--- src/rtl/traffic_pkg.sv ---
// rtl/traffic_pkg.sv - shared state encoding and direction indices for the traffic controllers
package traffic_pkg;

  typedef enum logic [1:0] {
    IDLE  = 2'd0,
    REQ   = 2'd1,
    SERVE = 2'd2
  } ped_state_t;

  localparam int N_DIRS = 4;

  // Bit positions of the crosswalk directions in btn_in / pending / ped_dir
  localparam int DIR_MN = 0;
  localparam int DIR_MS = 1;
  localparam int DIR_LE = 2;
  localparam int DIR_LW = 3;

endpackage

--- src/rtl/ped_debounce.sv ---
// rtl/ped_debounce.sv - one button: 2-flop synchronizer plus optional debounce filter
// Build option: PED_DEBOUNCE_EN compiles in the filter; otherwise level follows the synchronizer.
// Ports:
//   clk    in  system clock
//   rst    in  asynchronous active-high reset
//   btn    in  raw asynchronous button
//   level  out synchronized (and, when enabled, debounced) button level
module ped_debounce #(
  parameter int DEBOUNCE_CYCLES = 16
) (
  input  logic clk,
  input  logic rst,
  input  logic btn,
  output logic level
);

  if (DEBOUNCE_CYCLES < 2 || DEBOUNCE_CYCLES > 255) begin : g_bad_param
    $error("ped_debounce: DEBOUNCE_CYCLES out of range 2..255");
  end

  logic sync_1;
  logic sync_2;

  always_ff @(posedge clk or posedge rst) begin
    if (rst) begin
      sync_1 <= 1'b0;
      sync_2 <= 1'b0;
    end else begin
      sync_1 <= btn;
      sync_2 <= sync_1;
    end
  end

`ifdef PED_DEBOUNCE_EN
  localparam logic [7:0] LAST_COUNT = 8'(DEBOUNCE_CYCLES - 1);

  logic [7:0] stable_cnt;
  logic       filt_level;

  // The counter tracks how many consecutive samples disagree with the
  // accepted level; the level flips on the DEBOUNCE_CYCLES-th such sample.
  always_ff @(posedge clk or posedge rst) begin
    if (rst) begin
      stable_cnt <= '0;
      filt_level <= 1'b0;
    end else if (sync_2 != filt_level) begin
      if (stable_cnt == LAST_COUNT) begin
        stable_cnt <= '0;
        filt_level <= sync_2;
      end else begin
        stable_cnt <= stable_cnt + 8'd1;
      end
    end else begin
      stable_cnt <= '0;
    end
  end

  assign level = filt_level;
`else
  assign level = sync_2;
`endif

endmodule

--- src/rtl/ped_request_ctrl.sv ---
// rtl/ped_request_ctrl.sv - pedestrian button front end with request/ack/done handshake
// Build option: PED_DEBOUNCE_EN enables the per-button debounce filter.
// Ports:
//   clk       in  system clock
//   rst_a     in  asynchronous active-high reset
//   btn_in    in  [3:0] raw buttons (MN, MS, LE, LW)
//   ped_req   out request to the light sequencer (level)
//   ped_dir   out [3:0] directions covered by the current request / walk
//   ped_ack   in  sequencer accepted the request (pulse)
//   ped_done  in  walk phase finished (pulse)
//   pending   out [3:0] latched presses not yet served
//   urgent    out request has waited MAX_WAIT cycles
module ped_request_ctrl
  import traffic_pkg::*;
#(
  parameter int DEBOUNCE_CYCLES = 16,
  parameter int MAX_WAIT        = 64
) (
  input  logic              clk,
  input  logic              rst_a,
  input  logic [N_DIRS-1:0] btn_in,
  output logic              ped_req,
  output logic [N_DIRS-1:0] ped_dir,
  input  logic              ped_ack,
  input  logic              ped_done,
  output logic [N_DIRS-1:0] pending,
  output logic              urgent
);

  if (MAX_WAIT < 1 || MAX_WAIT > 65535) begin : g_bad_param
    $error("ped_request_ctrl: MAX_WAIT out of range 1..65535");
  end

  localparam logic [15:0] WAIT_LIMIT = 16'(MAX_WAIT);

  logic [N_DIRS-1:0] btn_level;
  logic [N_DIRS-1:0] btn_level_d;
  logic [N_DIRS-1:0] btn_rise;

  for (genvar i = 0; i < N_DIRS; i++) begin : g_btn
    ped_debounce #(
      .DEBOUNCE_CYCLES(DEBOUNCE_CYCLES)
    ) u_debounce (
      .clk  (clk),
      .rst  (rst_a),
      .btn  (btn_in[i]),
      .level(btn_level[i])
    );
  end

  // Previous level resets to 0, so a button held through reset release
  // is seen as a fresh press once its filtered level rises.
  always_ff @(posedge clk or posedge rst_a) begin
    if (rst_a) begin
      btn_level_d <= '0;
    end else begin
      btn_level_d <= btn_level;
    end
  end

  assign btn_rise = btn_level & ~btn_level_d;

  ped_state_t        state;
  logic [N_DIRS-1:0] served;
  logic [15:0]       wait_cnt;

  always_ff @(posedge clk or posedge rst_a) begin
    if (rst_a) begin
      state    <= IDLE;
      pending  <= '0;
      served   <= '0;
      wait_cnt <= '0;
      ped_req  <= 1'b0;
    end else begin
      case (state)
        IDLE: begin
          pending <= pending | btn_rise;
          if (pending != '0) begin
            state   <= REQ;
            ped_req <= 1'b1;
          end
        end

        REQ: begin
          pending <= pending | btn_rise;
          if (ped_ack) begin
            // Presses landing in the ack cycle ride along with this walk
            served   <= pending | btn_rise;
            wait_cnt <= '0;
            state    <= SERVE;
            ped_req  <= 1'b0;
          end else if (wait_cnt != WAIT_LIMIT) begin
            wait_cnt <= wait_cnt + 16'd1;
          end
        end

        SERVE: begin
          // Presses on directions already walking are dropped
          if (ped_done) begin
            pending <= (pending | (btn_rise & ~served)) & ~served;
            state   <= IDLE;
          end else begin
            pending <= pending | (btn_rise & ~served);
          end
        end

        default: begin
          state   <= IDLE;
          ped_req <= 1'b0;
        end
      endcase
    end
  end

  // REQ shows the live pending set so late presses join the request
  always_comb begin
    ped_dir = '0;
    if (state == REQ) begin
      ped_dir = pending;
    end else if (state == SERVE) begin
      ped_dir = served;
    end
  end

  assign urgent = (wait_cnt == WAIT_LIMIT);

endmodule

--- config.mk ---
export PLATFORM = asap7
export DESIGN_NAME = ped_request_ctrl
export DESIGN_NICKNAME = d
export VERILOG_FILES = /design/src/rtl/traffic_pkg.sv /design/src/rtl/ped_debounce.sv /design/src/rtl/ped_request_ctrl.sv
export SDC_FILE = /design/constraint.sdc
export NUM_CORES = 1
export LEC_CHECK = 0
export ABC_CLOCK_PERIOD_IN_PS = 380
export BUFFER_PORTS_ARGS = -buffer_cell BUFx2_ASAP7_75t_R
export CAP_MARGIN = 10
export CORE_MARGIN = 1
export CORE_UTILIZATION = 35
export CORNER = TC
export DETAILED_ROUTE_END_ITERATION = 10
export PLACE_DENSITY = 0.57
export SLEW_MARGIN = 10
export SYNTH_ARGS = -nofsm -noshare
export SYNTH_HDL_FRONTEND = slang
export SYNTH_HIERARCHICAL = 1
export SYNTH_MINIMUM_KEEP_SIZE = 0
export SYNTH_SLANG_ARGS = --single-unit
--- constraint.sdc ---
# times in ps, capacitances in fF
create_clock -name clk -period 380 [get_ports clk]
set_clock_uncertainty 10 [all_clocks]
set_input_delay 38 -clock clk [delete_from_list [all_inputs] [get_ports clk]]
set_output_delay 38 -clock clk [all_outputs]
set_load 2 [all_outputs]
==> results of run 1 <==
-- where the power goes --
group          leakage [nW]  total [mW]  switching [mW]  internal, mW
Sequential             6.63       0.157          0.0265         0.131
Combinational          14.7       0.178           0.102        0.0765
Clock                 0.662      0.0636          0.0457        0.0179
Total                  22.0       0.399           0.174         0.225
-- worst paths after layout --
| path | endpoint | slack [ps] | cells past startpoint |
|---|---|---|---|
| min in group clk | g_btn[0].u_debounce/sync_1$_DFF_PP0_ | 14 | 4 |
| worst min register to register | g_btn[3].u_debounce/level$_DFF_PP0_ | 38 | 1 |
| max in group asynchronous | wait_cnt[6]$_DFFE_PP0P_ | 311 | 4 |
| worst min-delay path | g_btn[3].u_debounce/level$_DFF_PP0_ | 8 | 4 |
| worst max register to register | wait_cnt[15]$_DFFE_PP0P_ | 46 | 5 |
| worst max-delay path | urgent | 43 | 4 |
-- registers in the layout, summed over array words and instances, names as in the netlist --
register,count
wait_cnt,16
btn_level_d,4
g_btn.u_debounce/level,4
g_btn.u_debounce/sync_1,4
pending,4
served,4
state,2
ped_req,1
-- tightest hold or removal path, stage by stage --
cell   delay [ps]
BUFx2          15
BUFx2          19
BUFx2          27
INVx3          10
-- final cells by class --
class,count,area (sq um),share of cell area [%]
Inverter,27,1.53,4.39
Clock buffer,5,0.365,1.05
Tie cell,39,1.71,4.90
Sequential cell,39,14.8,42.4
Clock inverter,3,0.481,1.38
Tap cell,66,1.92,5.52
Timing Repair Buffer,37,2.74,7.87
Multi-Input combinational cell,110,11.3,32.5
-- synthesized netlist by cell type, drive strengths merged --
master,n,area [sq um]
OR4,7,0.714
AO21,17,1.49
AND5,2,0.233
AND4,7,0.714
BUF,9,0.729
INV,27,1.53
OAI21,15,1.75
OA211,1,0.117
DFFASRHQN,39,14.8
AND2,2,0.175
OR3,11,0.962
AOI22,4,0.583
AO31,1,0.233
AOI21,9,1.05
OA21,10,1.02
OAI22,1,0.146
NAND2,11,0.962
TIEHI,5,0.219
OR2,3,0.262
AO32,1,0.117
NOR2,5,0.437
OR5,3,0.350
-- stage by stage --
step | hold slack (ps) | utilization, % | cells | instance area (sq um) | worst slack [ps]
after detailed placement | 33.5 | 41.0 | 301 | 32.8 | 48.2
after global routing | 3.31 | 43.6 | 326 | 34.8 | 31.2
final | 8.03 | 43.6 | 326 | 34.8 | 43.5
after global placement | 33.4 | 41.0 | 301 | 32.8 | 50.1
after floorplan | 9.82 | - | 224 | 30.1 | 59.5
after CTS | 1.50 | 43.5 | 325 | 34.8 | 42.0
-- layer usage --
layer  share of wire [%]  GRT usage [%]
M6                     0              0
M3                    51           10.4
M4                   6.3           1.41
M5                   3.6           2.22
M7                     0              0
M2                    39           11.3
-- cell families (layout without fill, tap and decap cells) --
family	Yosys count	count (layout)	synth area share, %
buffers and inverters	36	72	7.91
DFF	39	39	51.7
AOI/OAI and AO/OA	59	59	22.8
and+or+nand+nor	51	51	16.8
other	5	39	0.765
==> summary.txt, run 1 <==
Outcome
  – Outcome: completed

Hold path
  – HP Class: in2async

Critical path
  – CP Capture Type: output pin
  – Cell with the largest stage delay on the worst path: DFFASRHQNx1
  – Worst flop-to-flop path startpoint: wait_cnt[2]$_DFFE_PP0P_
  – Arrival @ worst endpoint: 289 ps
  – WP buf/inv: 1
  – Critical path class: reg2out
  – CP Launch Type: flop
  – CP top delay family: simple AND/OR/NAND/NOR gates
  – Worst Setup SP: wait_cnt[7]$_DFFE_PP0P_
  – Crit path cell chain: AND4x1, AND5x1, AND2x2, BUFx2
  – Largest stage delay, worst path: 95 ps
  – CP Max Fanout: 8
  – WP data required: 332 ps

STA
  – Period minus WS final: 337 ps
  – Setup TNS: 0 ps
  – Tightest Pin Transition: 119 ps
  – Slew Limit Fails: 0
  – Crit share post-route: 88.6%
  – Max Freq: 2.97 GHz
  – RSZ-0062 raised after global routing: false
  – Max_slew headroom: 62.9%
  – Final hold violation count: 0
  – Final number of setup-violating endpoints: 0

Routing
  – Post-DRT Antenna Nets: 0
  – DR vias: 1947
  – 1st-iter DRT viols: 53
  – Via density: 5.97
  – DRC Markers: 0
  – Routed WL: 494 um
  – Routed length on M3: 250 um
  – WL M2: 193 um
  – Drt wl/cell: 1.52 um
  – 1st-pass router iterations: 2
  – M4 routed WL: 31 um

Clocking
  – Setup bufs post-CTS: 0
  – CTS Hold Bufs: 16
  – H-tree lvl count: 2
  – TritonCTS Sinks: 39
  – Resized cells post-CTS: 0
  – Num CTS Buffers: 5
  – Worst skew pair latency: 57 ps
  – TritonCTS clock tree: built
  – Clk slew on worst S/H paths: 43 ps
  – CTS max path bufs: 2
  – CTS Root Cell: BUFx2

Power and ir drop
  – Pwr per Cell Area: 11400 nW/um^2
  – Worst VDD drop: 2.67 mV
  – Leakage: 22.0 nW
  – Tot Pwr: 0.399 mW

Final layout
  – Nets: 267
  – Fill cells: 419
  – Most frequent cells in the layout: DFFASRHQNx1, TIEHIx1, BUFx2, AO21x1
  – Diodes inserted: 0
  – Area Overhead vs Synth: 21.9%
  – Share of layout cells above drive strength 1: 28.5%

Global route
  – Largest net degree at the start of global routing: 32
  – Remaining Overflow, GRT: 0
  – Vias in the first global route: 1733
  – First-pass GRT wire length: 803 um
  – GRT Overall Usage: 5.18%

Logic synthesis
  – Post-Syn Instances: 190
  – Syn avg cell area: 0.150 sq um
  – Yosys reg bits: 39
  – YS warnings: 36
  – Yosys cell types: 24
  – Sequential element share of the synthesized area: 51.7%
  – Syn Std Cell Area: 28.6 sq um

Floorplanning
  – Die Y: 11.0 um
  – IO Pins: 18
  – Die area: 122 sq um
  – Chip width: 11.0 um
  – Core Footprint: 79.9 sq um
  – Site row count: 33
  – Starting density of the core: 35.8%

Place
  – DPL Wire Length: 339 um
  – Routability Congestion: 0.559
  – PortBufs: 17

Flow run
  – Max cap viols: 0
No activity file was read; power rests on OpenSTA's default activity.
==> inputs of run 2 (changes only) <==
- CORE_UTILIZATION: 35 -> 38
- PLACE_DENSITY: 0.57 -> 0.61
==> run 2 against run 1 <==
Compared with the run above:
- power about the same
- combinational power about the same
- sequential share of layout area increased by 0.23 points
- die area decreased by 6.5%
- sequential power about the same
- clock power about the same
- highest routed layer unchanged
==> summary.txt, run 2 (synthesized netlist as in run 1, its figures left out) <==
Global route
  – First-pass GRT wire length: 841 um
  – Largest net degree at the start of global routing: 17
  – Vias in the first global route: 1771
  – GRT Overall Usage: 5.79%
  – Remaining Overflow, GRT: 0

Routing
  – Routed WL: 493 um
  – DRC Markers: 0
  – Via density: 6.05
  – Drt wl/cell: 1.54 um
  – 1st-pass router iterations: 3
  – Routed length on M3: 251 um
  – DR vias: 1941
  – 1st-iter DRT viols: 31
  – Post-DRT Antenna Nets: 0
  – M4 routed WL: 32 um
  – WL M2: 194 um

Floorplanning
  – Site row count: 31
  – Die area: 114 sq um
  – IO Pins: 18
  – Core Footprint: 72.3 sq um
  – Die Y: 10.7 um
  – Chip width: 10.7 um
  – Starting density of the core: 39.5%

Critical path
  – WP buf/inv: 0
  – CP top delay family: simple AND/OR/NAND/NOR gates
  – Critical path class: reg2reg
  – Largest stage delay, worst path: 84 ps
  – R2R cell count: 5
  – Crit path cell chain: OR5x1, OR4x1, OR5x1, OR3x1, OAI21x1
  – CP Capture Type: flop
  – CP Max Fanout: 6
  – Cell with the largest stage delay on the worst path: DFFASRHQNx1
  – CP dominant cell by count: OR5x1
  – Arrival @ worst endpoint: 361 ps
  – WP data required: 407 ps
  – Worst path depth: 5
  – CP Launch Type: flop

Clocking
  – Clk slew on worst S/H paths: 41 ps
  – Num CTS Buffers: 5
  – H-tree lvl count: 2
  – Worst skew pair latency: 56 ps
  – TritonCTS clock tree: built
  – Setup bufs post-CTS: 0
  – TritonCTS Sinks: 39
  – CTS max path bufs: 2
  – CTS Root Cell: BUFx2
  – Resized cells post-CTS: 0

STA
  – Max Freq: 2.99 GHz
  – Final hold violation count: 0
  – Period minus WS final: 334 ps
  – Final number of setup-violating endpoints: 0
  – Max_slew headroom: 56.7%
  – Slew Limit Fails: 0
  – Tightest Pin Transition: 139 ps
  – Hold slack final: 2.55 ps
  – Crit share post-route: 88.0%
  – Setup TNS: 0 ps
  – RSZ-0062 raised after global routing: false

Final layout
  – Flip-flop count of the largest register after layout: 16
  – Most frequent cells in the layout: DFFASRHQNx1, TIEHIx1, BUFx2, AO21x1
  – Area Overhead vs Synth: 21.3%
  – Nets: 266
  – Fill cells: 380
  – Diodes inserted: 0
  – Largest Register: wait_cnt
  – Register area: 14.8 sq um
  – Share of layout cells above drive strength 1: 28.2%
  – Final cell count without fillers: 321
  – Multi-input logic area: 11.3 sq um

Outcome
  – Outcome: completed

Power and ir drop
  – Sw power: 0.174 mW
  – Tot Pwr: 0.399 mW
  – Comb pwr share: 44.6%
  – Leakage: 21.9 nW
  – Clock power frac: 15.9%
  – Internal power: 0.225 mW
  – Worst VDD drop: 2.66 mV
  – Switching Share: 43.6%
  – Pwr per Cell Area: 11500 nW/um^2
  – Reg power frac: 39.5%

Flow run
  – Max cap viols: 0

Place
  – DPL Wire Length: 352 um
  – PortBufs: 17
  – Routability Congestion: 0.559
  – Placed insts: 297

Hold path
  – Hold Crit Depth: 3
  – HP Class: in2reg
-- run 2: cell count changes in the layout (fill, tap and decap cells not counted) --
cell / before / now
BUFx2: 39 / 38
-- run 2: worst paths after layout --
check,from,end,slack (ps)
min in group asynchronous,rst_a,g_btn[2].u_debounce/sync_1$_DFF_PP0_,8
worst min-delay path,ped_done,pending[2]$_DFFE_PP0P_,3
max in group asynchronous,rst_a,state[0]$_DFFE_PP0P_,252
worst max register to register,wait_cnt[1]$_DFFE_PP0P_,wait_cnt[15]$_DFFE_PP0P_,46
worst max-delay path,wait_cnt[1]$_DFFE_PP0P_,wait_cnt[15]$_DFFE_PP0P_,46
worst min register to register,g_btn[1].u_debounce/sync_1$_DFF_PP0_,g_btn[1].u_debounce/level$_DFF_PP0_,39
-- run 2: layer usage --
metal / vias to the layer above / track usage (%) / share of wire [%]
M2: 1115 / 13.4 / 39
M5: 0 / 1.84 / 2.8
M7: - / 0 / 0
M4: 15 / 1.80 / 6.5
M3: 64 / 11.3 / 51
M6: 0 / 0 / 0
M1: 747 / - / -
-- run 2: final cells by class --
| type | instances | area share [%] |
|---|---|---|
| well taps | 62 | 5.22 |
| inverters | 27 | 4.42 |
| repair buffers | 36 | 7.70 |
| multi-input cells | 110 | 32.6 |
| tie cells | 39 | 4.92 |
| clock inverters | 3 | 1.39 |
| clock buffers | 5 | 1.05 |
| flip-flops and latches | 39 | 42.7 |
-- run 2: tightest hold or removal path, delay by kind of cell --
kind	cells	cell delay (ps)
AOI/OAI and AO/OA	1	12
buffers and inverters	2	39
-- run 2: repair_timing --
| item | CTS | global route |
|---|---|---|
| endpoints found under the setup margin | 0 | 0 |
| hold buffers | 16 | 0 |
| endpoints found under the hold margin | 18 | 0 |
-- run 2: metrics by stage --
step | setup slack [ps] | cell area, sq um | util (%)
after floorplan | 59.5 | 30.1 | -
after global placement | 49.8 | 32.6 | 45.1
after detailed placement | 47.9 | 32.6 | 45.1
after CTS | 43.1 | 34.7 | 47.9
after global routing | 32.3 | 34.7 | 47.9
final | 45.7 | 34.7 | 47.9
-- run 2: power by group through the flow --
stage | Combinational [mW] | Clock, mW | Sequential (mW)
2_1_floorplan | 0.146 | 0 | 0.155
3_3_place_gp | 0.175 | 0 | 0.161
3_5_place_dp | 0.175 | 0 | 0.161
4_1_cts | 0.179 | 0.0657 | 0.157
5_1_grt | 0.187 | 0.0683 | 0.159
6_report | 0.178 | 0.0634 | 0.158
